**config.mk**
```make
export PLATFORM = ihp-sg13g2
export DESIGN_NAME = bcd_to_bin_seq
export DESIGN_NICKNAME = d
export VERILOG_FILES = /design/src/rtl/bcd_to_bin_seq.sv
export SDC_FILE = /design/constraint.sdc
export NUM_CORES = 1
export LEC_CHECK = 0
export ABC_AREA = 1
export BUFFER_PORTS_ARGS = -buffer_cell sg13g2_buf_4
export CAP_MARGIN = 20
export CORE_UTILIZATION = 51
export CTS_CLUSTER_SIZE = 8
export DETAILED_ROUTE_END_ITERATION = 7
export PLACE_DENSITY = 0.8
export SKIP_CTS_REPAIR_TIMING = 1
export SLEW_MARGIN = 10
export SYNTH_ARGS = -nofsm -noshare
export SYNTH_HDL_FRONTEND = slang
export SYNTH_SLANG_ARGS = --single-unit
```
**constraint.sdc**
```tcl
create_clock -name clk -period 0.9 [get_ports clk]
set_input_delay 0.18 -clock clk [delete_from_list [all_inputs] [get_ports clk]]
set_output_delay 0.18 -clock clk [all_outputs]
set_load 0.05 [all_outputs]
```
**src/rtl/bcd_to_bin_seq.sv**
```systemverilog
// Sequential three-digit packed BCD to binary converter (reverse double-dabble).
// Performs one shift-and-correct step per clock and uses a start/done handshake.
module bcd_to_bin_seq #(
    parameter int unsigned OUT_W = 10
) (
    input  logic             clk,
    input  logic             rst_n,
    input  logic             start,
    input  logic [3:0]       H,
    input  logic [3:0]       T,
    input  logic [3:0]       O,
    output logic             ready,
    output logic             done,
    output logic [OUT_W-1:0] bin,
    output logic             err
);

    localparam int unsigned CNT_W = (OUT_W > 1) ? $clog2(OUT_W) : 1;

    typedef enum logic [1:0] {
        IDLE,
        SHIFT,
        DONE
    } state_t;

    state_t             state_q, state_d;
    logic [11:0]        bcd_q, bcd_sh, bcd_tmp;
    logic [OUT_W-1:0]   res_q, res_sh;
    logic [CNT_W-1:0]   cnt_q;
    logic               bad_q;
    logic [OUT_W-1:0]   bin_q;
    logic               err_q;
    logic               accept, digit_bad, last;

    assign accept    = start && ((state_q == IDLE) || (state_q == DONE));
    assign digit_bad = (H > 4'd9) || (T > 4'd9) || (O > 4'd9);
    // A bad-digit request spends exactly one cycle in SHIFT, so err appears two cycles after start.
    assign last      = (state_q == SHIFT) && (bad_q || (cnt_q == CNT_W'(OUT_W - 1)));

    always_comb begin
        res_sh  = {bcd_q[0], res_q[OUT_W-1:1]};
        bcd_tmp = {1'b0, bcd_q[11:1]};
        bcd_sh  = bcd_tmp;
        for (int unsigned i = 0; i < 3; i++) begin
            if (bcd_tmp[4*i +: 4] >= 4'd8)
                bcd_sh[4*i +: 4] = bcd_tmp[4*i +: 4] - 4'd3;
        end
    end

    always_ff @(posedge clk or negedge rst_n) begin
        if (!rst_n)
            state_q <= IDLE;
        else
            state_q <= state_d;
    end

    always_comb begin
        state_d = state_q;
        unique case (state_q)
            IDLE:    if (accept) state_d = SHIFT;
            SHIFT:   if (last)   state_d = DONE;
            DONE:    state_d = accept ? SHIFT : IDLE;
            default: state_d = IDLE;
        endcase
    end

    always_comb begin
        ready = (state_q == IDLE) || (state_q == DONE);
        done  = (state_q == DONE);
    end

    always_ff @(posedge clk or negedge rst_n) begin
        if (!rst_n) begin
            bcd_q <= '0;
            res_q <= '0;
            cnt_q <= '0;
            bad_q <= 1'b0;
            bin_q <= '0;
            err_q <= 1'b0;
        end else if (accept) begin
            bcd_q <= {H, T, O};
            res_q <= '0;
            cnt_q <= '0;
            bad_q <= digit_bad;
        end else if (state_q == SHIFT) begin
            bcd_q <= bcd_sh;
            res_q <= res_sh;
            cnt_q <= cnt_q + 1'b1;
            if (last) begin
                bin_q <= bad_q ? '0 : res_sh;
                err_q <= bad_q;
            end
        end
    end

    assign bin = bin_q;
    assign err = err_q;

endmodule

```
* Yosys cells after proc, flatten, opt, wreduce, memory -nomap -nowiden
Cells that the tools add are included.
Cells by class: $add $sub $neg 3, multiply operators 0, divide/modulo/power cells 0, $lt $le $gt $ge 5, eq/ne operators 5, shifts and indexed selects 0, multiplexer cells 13, bitwise logic cells 1, reductions and logical operators 10
Operator list (count):
- 2-to-1 mux 10 bit | 3
- 2-to-1 mux 12 bit | 2
- 2-to-1 mux 4 bit | 4
- > comparator 4 bit (second input constant) | 3
- >= comparator 4 bit (second input constant) | 2
- subtractor 4 x 2 -> 4 bit (second input constant) | 2
- one-hot mux 2 bit (3 select lines) | 1
- adder 4 x 1 -> 4 bit (second input constant) | 1
- == test 4 bit (second input constant) | 1
- logical OR 1 bit | 4
- 2-to-1 mux 2 bit | 2
- inequality test 2 bit (second input constant) | 2
- AND reduction 3 bit | 1
- == test 2 x 1 -> 1 bit (second input constant) | 1
- == test 2 bit (second input constant) | 1
- logical AND 1 bit | 2
- logical NOT 2 bit | 1
- AND reduction 2 bit | 1
- nonzero test 2 bit | 1
- 2-to-1 mux 1 bit | 1
- NOT 1 bit | 1
Word-level totals: flip-flop bits (word level) 40, latch bits 0, memory bits (writable) 0, bits in read-only memories 0, bits of input ports 15, output and inout port bits 13, word-level logic and storage cells 44, memories kept 0

* Longest topological paths before layout
Gate-level depths: netlist (run 1).
word-level depth 5, depth in mapped cells 8, gate-level depth less buffers 7

* Least setup slack after synthesis (run 1)
OpenSTA, ideal clock, no wires.
kind register to register, start point register state_q[0], end point register bin_q[3] (netlist: bin[3]), library setup time 0.117 ns, data arrival time 0.764 ns, data required time 0.783 ns, slack 0.019 ns, stages on the path, launching flop included 7, buffers on the path 1, clock period less this slack 0.881 ns, cells stage by stage dfrbpq_1 -> inv_2 -> nor2_2 -> buf_4 -> nand2_1 -> nand2b_1 -> nand2_1
Between the ends: longest elaborated chain between the ends 5, elaborated cells between the ends (all ways) 8, those cells by class eq/ne (2); bitwise (1); reduce/logical (5)
RTL lines:
- from (decl) | line 26 | state_t state_q, state_d;
- from (signal assigned) | line 54 | state_q <= state_d;
- == test 2 bit or logical NOT 2 bit (tied branches)
- logical OR 1 bit *
- net ready | line 12 | output logic ready,
- logical AND 1 bit * | line 35 | assign accept = start && ((state_q == IDLE) || (state_q == DONE));
- NOT 1 bit (no line) *
- AND reduction 3 bit (no line) *
- to (signal assigned) | line 90 | bin_q <= bad_q ? '0 : res_sh;
- to (decl) | line 31 | logic [OUT_W-1:0] bin_q;
The timed path passes the listed nets; every way through them passes the cells marked *. A chain may end at the register's enable or synchronous reset.

* Final worst setup path (run 1)
start point register state_q[0], end point register bin_q[4] (netlist: bin[4])
Between the ends: longest elaborated chain between the ends 5, elaborated cells between the ends (all ways) 8, those cells by class eq/ne (2); bitwise (1); reduce/logical (5)
RTL lines (line):
- == test 2 bit or logical NOT 2 bit (tied branches) | 35
- logical OR 1 bit | 35
- logical AND 1 bit | 35
- NOT 1 bit (no line)
- AND reduction 3 bit (no line) *
Every way passes the cells marked *; elsewhere a longest branch is shown, timed or not.

==> results of run 1 <==
-- how the worst min path moves through the flow --
stage,startpoint,end,slack (ns)
floorplan,bcd_q[10],bcd_q[10],0.27
global placement,bin[2],bin[2],0.28
detailed placement,bin[9],bin[9],0.28
CTS,H[3],bcd_q[11],0.12
global route,H[3],bcd_q[11],0.13
finish,H[3],bcd_q[11],0.13
-- worst reg2reg max path, delay by kind of cell (launching register included) --
| kind | cells | stage delay, ns |
|---|---|---|
| buf+inv | 3 | 0.27 |
| simple gates | 4 | 0.28 |
| flops | 1 | 0.21 |
-- flip-flops by register name, summed over array words and instances (netlist names) --
signal   count
bin         10
res_q        9
bcd_q       12
state_q      2
bad_q        1
err          1
cnt_q        4
-- layout by cell type, fill, tap and decap left out, drive strengths merged --
master / n
nor2b: 2
nor3: 4
nand4: 1
a22oi: 4
nand2b: 12
nand3: 11
a21oi: 10
nand2: 65
xnor2: 2
inv: 26
o21ai: 17
nor2: 11
and2: 1
dfrbpq: 39
buf: 64
-- layout make-up --
cell class                      instances  area [um^2]
Fill cell                             296         1999
Sequential cell                        39         1912
Multi-Input combinational cell        140         1174
Timing Repair Buffer                   55        662.3
Inverter                               25        139.7
Clock buffer                            9        130.6
Clock inverter                          1        5.443
-- metrics by stage --
step | total power, mW | hold slack, ns | TNS, ns | util
2_1_floorplan | 4.006 | 0.2679 | 0 | -
3_3_place_gp | 4.460 | 0.2792 | -0.05453 | 0.6404
3_5_place_dp | 4.494 | 0.2824 | -0.1677 | 0.6404
4_1_cts | 5.238 | 0.1244 | -0.03695 | 0.6630
5_1_grt | 5.590 | 0.1299 | -0.7358 | 0.6681
6_report | 5.285 | 0.1336 | 0 | 0.6681
-- power groups by stage --
stage	Combinational, mW	Clock (mW)	Sequential [mW]
after floorplan	0.882	0	3.12
after global placement	1.30	0	3.16
after detailed placement	1.32	0	3.17
after CTS	1.33	0.766	3.14
after global routing	1.56	0.839	3.19
final	1.38	0.754	3.15
-- logic make-up after synthesis --
group	Yosys count
buf+inv	32
compound gates	31
simple gates	107
xor+xnor	2
flops	39
-- routing by layer --
metal   global-route usage  share of wire  vias to the layer above  wire length (um)
Metal1                   -              -                      810                 -
Metal2              0.1531           0.52                      669              2920
Metal3              0.1040           0.46                       29              2582
Metal4                   0          0.015                        0                83
Metal5                   0              0                        -                 0
==> metrics.md, run 1 <==
| Metric | Value |
|---|---|
| Multiplexer area fraction after synthesis | 0 |
| Port bufs | 27 |
| Reg-to-Reg End | bin[4] |
| Residual DRC | 0 |
| Post-DP HPWL | 4.253 mm |
| Critical Path End Type | flop |
| Status | finished clean |
| Antenna Cells | 0 |
| Die width | 115.3 um |
| Clk buf depth | 2 |
| Synth area leader | dfrbpq_1 |
| Layout Nets | 285 |
| Initial antenna violation count | 0 |
| Crit Path Category | flop to flop |
| Distinct cells, synth | 19 |
| Max-slew violation count | 0 |
| Congestion Overflow GR | 0 |
| Crit-path max cell delay | 0.21 ns |
| CTS Root Cell | buf_4 |
| Die area | 13290 um^2 |
| #FFs+latches synth | 39 |
| Final instance area | 4024 um^2 |
| # H-tree levels | 3 |
| Finished Layout Cells | 269 |
| MaxCap Viol Count | 0 |
| Via/cell ratio | 5.606 |
| Clk slew on worst S/H paths | 0.04 ns |
| Switching share of power | 0.2641 |
| Yosys warnings | 1 |
| Tap cells | 0 |
| Area grow syn2layout | 22.41% |
| Crit-path most repeated cell | nand2_1 |
| Reg2Reg Depth | 7 |
| Crit. Startpoint | state_q[0] |
| Final Worst Setup Slack | 0.01951 ns |
| Die Ht | 115.3 um |
| Share of power burned in registers | 0.596 |
| Syn nets | 226 |
| RR Startpoint | state_q[0] |
| Post-synthesis compound-gate area fraction | 0.08771 |
| Fin Clk Skew | 0.003942 ns |
| Vias in the first global route | 1589 |
| Yosys top cell area share | 0.5812 |
| Largest cells by area after synthesis | dfrbpq_1 58%, nand2_1 14%, o21ai_1 4.7% |
| Max_slew headroom | 0.9190 |
| Post-synth top cells | 65 x nand2_1, 39 x dfrbpq_1, 23 x inv_1 |
| Cells after Synth | 211 |
| Peak supply drop | 12480 uV |
| Slew @ Worst Pin | 0.2030 ns |
| Synthesized area | 3288 um^2 |
| Layout cell share with drive strength beyond 1 | 0.2045 |
| XOR/XNOR share of the synthesized area | 0.008830 |
| Cell Int Power | 3.889 mW |
| Max-fanout violation count | 0 |
| Sw Pwr | 1.396 mW |
| Boundary Pins | 28 |
| Critical Path Stages | 7 |
| Largest net degree at the start of global routing | 9 |
| Area share of and/or/nand/nor cells after synthesis | 0.2561 |
| Placed Area | 3857 um^2 |
| Slowest CP cell | dfrbpq_2 |
| WP buf/inv | 3 |
| Initial Util | 0.5458 |
| Top FF cell, synth | dfrbpq_1 |
| Critical Path Fanout Max | 8 |
| Placeable Area | 6024 um^2 |
| Largest family of logic cells by synthesized area | simple AND/OR/NAND/NOR gates |
| Critical-path cell list | inv_2, nor2_2, buf_2, buf_8, nand2_1, nand2b_1, nand2_1 |
| Crit start category | flop |
| Pwr/cell area | 1313 nW/um^2 |
| Crit-path leading delay family | simple AND/OR/NAND/NOR gates |
| LEAKAGE | 150.6 nW |
| GRT Total Usage | 0.06275 |
| Hold Path Cell Cnt | 3 |
| Avg Cell Area, Syn | 15.58 um^2 |
| Clock sinks | 39 |
| Total wire length | 5.585 mm |
| DRT iter0 DRCs | 64 |
| Final GP Congestion | 0.4600 |
| TritonCTS buffer count | 9 |
| Global-route wire length before repair | 9.410 mm |
| CP Data Required Time | 1.01 ns |
| Comb pwr share | 0.261 |
| Clock network fraction of total power | 0.143 |
| Final Cycle Share | 0.9783 |
| CP arrival | 0.99 ns |
| Fmax | 1.136 GHz |
| Inst Count DP | 259 |
| Pre-CTS setup slack | -0.05164 ns |
| Setup-failing EPs final | 0 |
| RSZ-0062 raised after global routing | yes |
| Hold Fails Final Rpt | 0 |
| Clock Latency Late Sink | 0.22 ns |
| Worst R2R Setup Slack | 0.02 ns |
| Seq/Total Area, Yosys | 0.5812 |
| Routed Antenna Nets | 0 |
| TritonRoute pass-1 iters | 4 |
| Via count | 1508 |
| Average wire per standard cell | 20.76 um |
| Crit path to | bin[4] |
| Site Rows | 20 |
| TritonCTS clock tree | done |
| Period minus WS final | 0.8805 ns |
| Cell with the most instances after synthesis | nand2_1 |
| HP Class | input port to flop |
Note: power is estimated with default switching activity, not from simulation.
==> inputs of run 2 (changes only) <==
CELL_PAD_IN_SITES_DETAIL_PLACEMENT = 2   (was unset)
CELL_PAD_IN_SITES_GLOBAL_PLACEMENT = 2   (was unset)
CORE_UTILIZATION = 37   (was 51)
PLACE_DENSITY = 0.87   (was 0.8)
==> metrics.md, run 2 (same netlist as run 1, synthesis figures left out) <==
| Metric | Value |
|---|---|
| Final Cycle Share | 0.9840 (+0.005658) |
| Final GP Congestion | 0.4533 (-1.5%) |
| Peak supply drop | 9319 uV (-25%) |
| Reg2Reg Depth | 6 (-1) |
| Max reg flops | 12 (unchanged) |
| Via count | 1565 (+3.8%) |
| Layout cell share with drive strength beyond 1 | 0.2591 (+0.05466) |
| Commonest non-fill, non-tap cell in the layout | nand2_1 |
| Fmax | 1.129 GHz (-0.57%) |
| Area grow syn2layout | 27.65% |
| Cell Int Power | 4.099 mW (+5.4%) |
| Share of power burned in registers | 0.561 (-0.035) |
| Crit Path Category | flop to flop |
| # H-tree levels | 3 (unchanged) |
| Antenna Cells | 0 (unchanged) |
| Die width | 129.3 um (+12%) |
| Fin Clk Skew | 0.003745 ns (-0.0001971 ns) |
| Pre-CTS setup slack | -0.02117 ns (+0.03047 ns) |
| Die Ht | 129.3 um (+12%) |
| Clock sinks | 39 (unchanged) |
| TritonCTS buffer count | 9 (unchanged) |
| Critical Path End Type | flop |
| Largest net degree at the start of global routing | 9 (unchanged) |
| CTS Root Cell | buf_4 |
| Port bufs | 27 (unchanged) |
| Max-fanout violation count | 0 (unchanged) |
| Worst R2R Setup Slack | 0.01 ns (about the same) |
| Boundary Pins | 28 (unchanged) |
| Via/cell ratio | 5.712 (+1.9%) |
| CP arrival | 0.99 ns (about the same) |
| Reg-to-Reg End | bcd_q[3] |
| Clk buf depth | 2 (unchanged) |
| MaxCap Viol Count | 0 (unchanged) |
| Clk slew on worst S/H paths | 0.04 ns (about the same) |
| RR Startpoint | state_q[0] |
| Max-slew violation count | 0 (unchanged) |
| TritonRoute pass-1 iters | 4 (unchanged) |
| GRT Total Usage | 0.06274 (about the same) |
| Average wire per standard cell | 26.18 um (+26%) |
| Switching share of power | 0.2770 (+0.01290) |
| Initial Util | 0.3872 (-0.1586) |
| Hold Fails Final Rpt | 0 (unchanged) |
| Die area | 16710 um^2 (+26%) |
| Residual DRC | 0 (unchanged) |
| WHS Endpoint | bcd_q[11] |
| LEAKAGE | 288.6 nW (+92%) |
| Largest Register | bcd_q |
| Sw Pwr | 1.571 mW (+13%) |
| Period minus WS final | 0.8856 ns (+0.005092 ns) |
| Routed Antenna Nets | 0 (unchanged) |
| Status | finished clean |
| Total wire length | 7.173 mm (+28%) |
| Global-route wire length before repair | 11.17 mm (+19%) |
| Hold Path Cell Cnt | 3 (unchanged) |
| Most frequent cells in the layout | 54 x nand2_1, 38 x dfrbpq_1, 38 x buf_4 |
| Clock Latency Late Sink | 0.23 ns (about the same) |
| Fillers | 556 (+88%) |
| Crit start category | flop |
| Tap cells | 0 (unchanged) |
| CP Data Required Time | 1.00 ns (about the same) |
| Hold_ws | 0.1282 ns (-0.005394 ns) |
| Congestion Overflow GR | 0 (unchanged) |
| TritonCTS clock tree | done |
| Site Rows | 24 (+20%) |
| DRT iter0 DRCs | 76 (+19%) |
| Post-DP HPWL | 5.329 mm (+25%) |
| Vias in the first global route | 1687 (+6.2%) |
| Multi-input gate area | 1214 um^2 (+3.4%) |
| Placeable Area | 8491 um^2 (+41%) |
| Slew @ Worst Pin | 0.2391 ns (+0.03610 ns) |
| Comb pwr share | 0.304 (+0.043) |
| Setup-failing EPs final | 0 (unchanged) |
| Layout Nets | 290 (+1.8%) |
| RSZ-0062 raised after global routing | yes |
| Register area | 1912 um^2 (unchanged) |
| Max_slew headroom | 0.9046 (-0.01440) |
| Final Worst Setup Slack | 0.01442 ns (-0.005092 ns) |
| Hold_sp | H[3] |
| Clock network fraction of total power | 0.134 (-0.009) |
| Critical Path Fanout Max | 7 (-1) |
| Initial antenna violation count | 0 (unchanged) |
| Pwr/cell area | 1351 nW/um^2 (+2.9%) |
| HP Class | input port to flop |
-- run 2: cell types whose count changed in the layout (fill, tap and decap cells not counted) --
cell | previous run | this run
buf_8 | 2 | 6
buf_1 | 16 | 17
nor2_1 | 9 | 7
buf_4 | 39 | 38
nor3_2 | 2 | 1
nand2_1 | 65 | 54
buf_16 | 0 | 1
nor3_1 | 2 | 3
nor2_2 | 2 | 4
nand2_2 | 0 | 11
-- run 2: worst max path at each step --
stage / start / end / slack (ns) / cells past startpoint
3_5_place_dp: start / bcd_q[7] / -0.02 / 8
3_3_place_gp: start / bcd_q[9] / 0.04 / 7
6_report: state_q[0] / bcd_q[3] / 0.01 / 6
2_1_floorplan: state_q[0] / bin[3] / 0.02 / 6
4_1_cts: state_q[0] / bcd_q[3] / -0.03 / 7
5_1_grt: state_q[0] / bcd_q[3] / -0.05 / 6
-- run 2: power by group through the flow --
stage	combinational, mW	clock (mW)	sequential, mW
2_1_floorplan	0.882	0	3.12
3_3_place_gp	1.48	0	3.18
3_5_place_dp	1.56	0	3.19
4_1_cts	1.58	0.785	3.17
5_1_grt	1.92	0.857	3.22
6_report	1.73	0.762	3.18
-- run 2: layer usage --
layer   GRT usage  vias up  routed length [um]
Metal3    0.08945       22                2848
Metal5          0        -                   0
Metal1          -      826                   -
Metal4          0        0                 115
Metal2     0.1713      717                4209
-- run 2: worst max-delay path, cell delays in order (launching register included) --
cell and delay [ns]:
dfrbpq_2 0.21, inv_2 0.04, nor2_2 0.10, buf_8 0.12, buf_2 0.09, nand4_1 0.14, nand2_1 0.07
-- run 2: through the flow --
| stage | TNS (ns) | instances | total power, mW | util | cell area [um^2] |
|---|---|---|---|---|---|
| global placement | 0 | 262 | 4.660 | 0.4645 | 3945 |
| floorplan | 0 | 211 | 4.006 | - | 3288 |
| CTS | -0.1538 | 272 | 5.536 | 0.4806 | 4081 |
| detailed placement | -0.07457 | 262 | 4.760 | 0.4645 | 3945 |
| global route | -0.3278 | 274 | 6.004 | 0.4942 | 4197 |
| finish | 0 | 274 | 5.670 | 0.4942 | 4197 |
-- run 2: cell type report --
type / count / area share
inverters: 25 / 0.03329
clock buffers: 9 / 0.03113
clock inverters: 1 / 0.001297
repair buffers: 60 / 0.1894
flip-flops and latches: 39 / 0.4557
multi-input cells: 140 / 0.2892
==> inputs of run 3 (changes only) <==
CORE_ASPECT_RATIO = 0.5   (was unset)
==> metrics.md, run 3 (same netlist as run 1, synthesis figures left out) <==
| Metric | Value |
|---|---|
| Status | complete, but fails checks |
| Violated checks | negative setup slack |
| MaxCap Viol Count | 0 (unchanged) |
| Finished Layout Cells | 279 (+1.8%) |
| Hold Path Cell Cnt | 3 (unchanged) |
| LEAKAGE | 289.2 nW (+0.20%) |
| Pre-CTS setup slack | -0.03970 ns (-0.01853 ns) |
| Final GP Congestion | 0.4517 (-0.35%) |
| Tap cells | 0 (unchanged) |
| Crit start category | flop |
| Fmax | 1.049 GHz (-7.1%) |
| DRT iter0 DRCs | 72 (-5.3%) |
| Reg2Reg Depth | 6 (unchanged) |
| Via/cell ratio | 5.774 (+1.1%) |
| Residual DRC | 0 (unchanged) |
| DR top layer | Metal4 |
| Initial Util | 0.3848 (-0.002384) |
| Routed Antenna Nets | 0 (unchanged) |
| Register area | 1914 um^2 (about the same) |
| Max reg flops | 12 (unchanged) |
| Commonest non-fill, non-tap cell in the layout | nand2_1 |
| Reg-to-Reg End | bcd_q[10] |
| Most frequent cells in the layout | 43 x nand2_1, 37 x dfrbpq_1, 37 x buf_4 |
| # H-tree levels | 3 (unchanged) |
| Global-route wire length before repair | 11.36 mm (+1.7%) |
| Crit. Startpoint | state_q[0] |
| Total wire length | 7.738 mm (+7.9%) |
| Via count | 1611 (+2.9%) |
| TritonCTS clock tree | done |
| Post-DP HPWL | 5.288 mm (-0.78%) |
| WL Metal2 | 4.564 mm (+8.4%) |
| Fin Clk Skew | 0.005501 ns (+0.001756 ns) |
| Max-fanout violation count | 0 (unchanged) |
| Largest Register | bcd_q |
| Max-slew violation count | 0 (unchanged) |
| CP arrival | 1.06 ns (+0.07 ns) |
| Average wire per standard cell | 27.73 um (+5.9%) |
| Placeable Area | 8544 um^2 (+0.62%) |
| TritonCTS buffer count | 9 (unchanged) |
| Final Cycle Share | 1.059 (+0.07538) |
| CP Data Required Time | 1.00 ns (about the same) |
| Vias in the first global route | 1757 (+4.1%) |
| Initial antenna violation count | 0 (unchanged) |
| GRT Total Usage | 0.05879 (-0.003955) |
| Hold Fails Final Rpt | 0 (unchanged) |
| Layout Nets | 295 (+1.7%) |
| Pwr/cell area | 1364 nW/um^2 (+0.94%) |
| Congestion Overflow GR | 0 (unchanged) |
| Hold_ws | 0.1221 ns (-0.006088 ns) |
| Setup_tns | -0.7655 ns (-0.7655 ns) |
| Slew @ Worst Pin | 0.2312 ns (-0.007945 ns) |
| HP Class | input port to flop |
| Boundary Pins | 28 (unchanged) |
| Die width | 168.3 um (+30%) |
| Critical Path Fanout Max | 6 (-1) |
| Clk slew on worst S/H paths | 0.04 ns (about the same) |
| Port bufs | 27 (unchanged) |
| CTS Root Cell | buf_4 |
| Clock sinks | 39 (unchanged) |
| Antenna Cells | 0 (unchanged) |
| Die Ht | 101.7 um (-21%) |
| Fillers | 538 (-3.2%) |
| Inst Count DP | 260 (-0.76%) |
| Die area | 17110 um^2 (+2.4%) |
| Largest net degree at the start of global routing | 9 (unchanged) |
| Multi-input gate area | 1261 um^2 (+3.9%) |
| Max_slew headroom | 0.9078 (+0.003168) |
| Setup-failing EPs final | 26 (+26) |
| Area grow syn2layout | 31.07% |
| Clk buf depth | 2 (unchanged) |
| Peak supply drop | 22360 uV (+140%) |
| Crit path to | bcd_q[10] |
| RR Startpoint | state_q[0] |
| Critical Path End Type | flop |
| Layout cell share with drive strength beyond 1 | 0.3082 (+0.04912) |
| RSZ-0062 raised after global routing | yes |
| Site Rows | 17 (-29%) |
| Metal4 wire length | 27 um (-77%) |
| TritonRoute pass-1 iters | 4 (unchanged) |
| Worst R2R Setup Slack | -0.05 ns (-0.07 ns) |
| Period minus WS final | 0.9534 ns (+0.06784 ns) |
| Metal3 routed WL | 3.146 mm (+10%) |
| Clock Latency Late Sink | 0.23 ns (about the same) |
| Final Worst Setup Slack | -0.05342 ns (-0.06784 ns) |
| Crit Path Category | flop to flop |
==> run 3: how the worst min path moves through the flow <==
stage                end  slack [ns]  startpoint
2_1_floorplan  bcd_q[10]        0.27   bcd_q[10]
3_3_place_gp      bin[5]        0.28      bin[5]
3_5_place_dp      bin[3]        0.28      bin[3]
4_1_cts        bcd_q[11]        0.11        H[3]
5_1_grt        bcd_q[11]        0.11        H[3]
6_report       bcd_q[11]        0.12        H[3]
==> run 3: critical path, stage by stage (launching register included) <==
cell      delay (ns)
dfrbpq_2        0.22
inv_2           0.04
nor2_2          0.16
nor2_2          0.12
inv_2           0.10
nand2_1         0.09
o21ai_1         0.10
==> run 3: where the power goes <==
group,switching [mW],internal (mW)
clock network,0.407,0.370
registers,0.249,2.94
logic,1.04,0.873
==> run 3: area by class of cell <==
type | instances | area share
Clock inverter | 1 | 0.001263
Clock buffer | 9 | 0.03032
Timing Repair Buffer | 65 | 0.1992
Sequential cell | 39 | 0.4442
Multi-Input combinational cell | 140 | 0.2926
Inverter | 25 | 0.03242
==> run 3: stage by stage <==
step | power (mW) | utilization | area (um^2)
after floorplan | 4.006 | - | 3288
after global placement | 4.522 | 0.4542 | 3881
after detailed placement | 4.619 | 0.4542 | 3881
after CTS | 5.412 | 0.4702 | 4017
after global routing | 6.181 | 0.5044 | 4309
final | 5.877 | 0.5044 | 4309
==> run 3: metal layers <==
| layer | vias up | track usage |
|---|---|---|
| Metal4 | 0 | 0 |
| Metal1 | 837 | - |
| Metal5 | - | 0 |
| Metal2 | 764 | 0.1567 |
| Metal3 | 10 | 0.08680 |
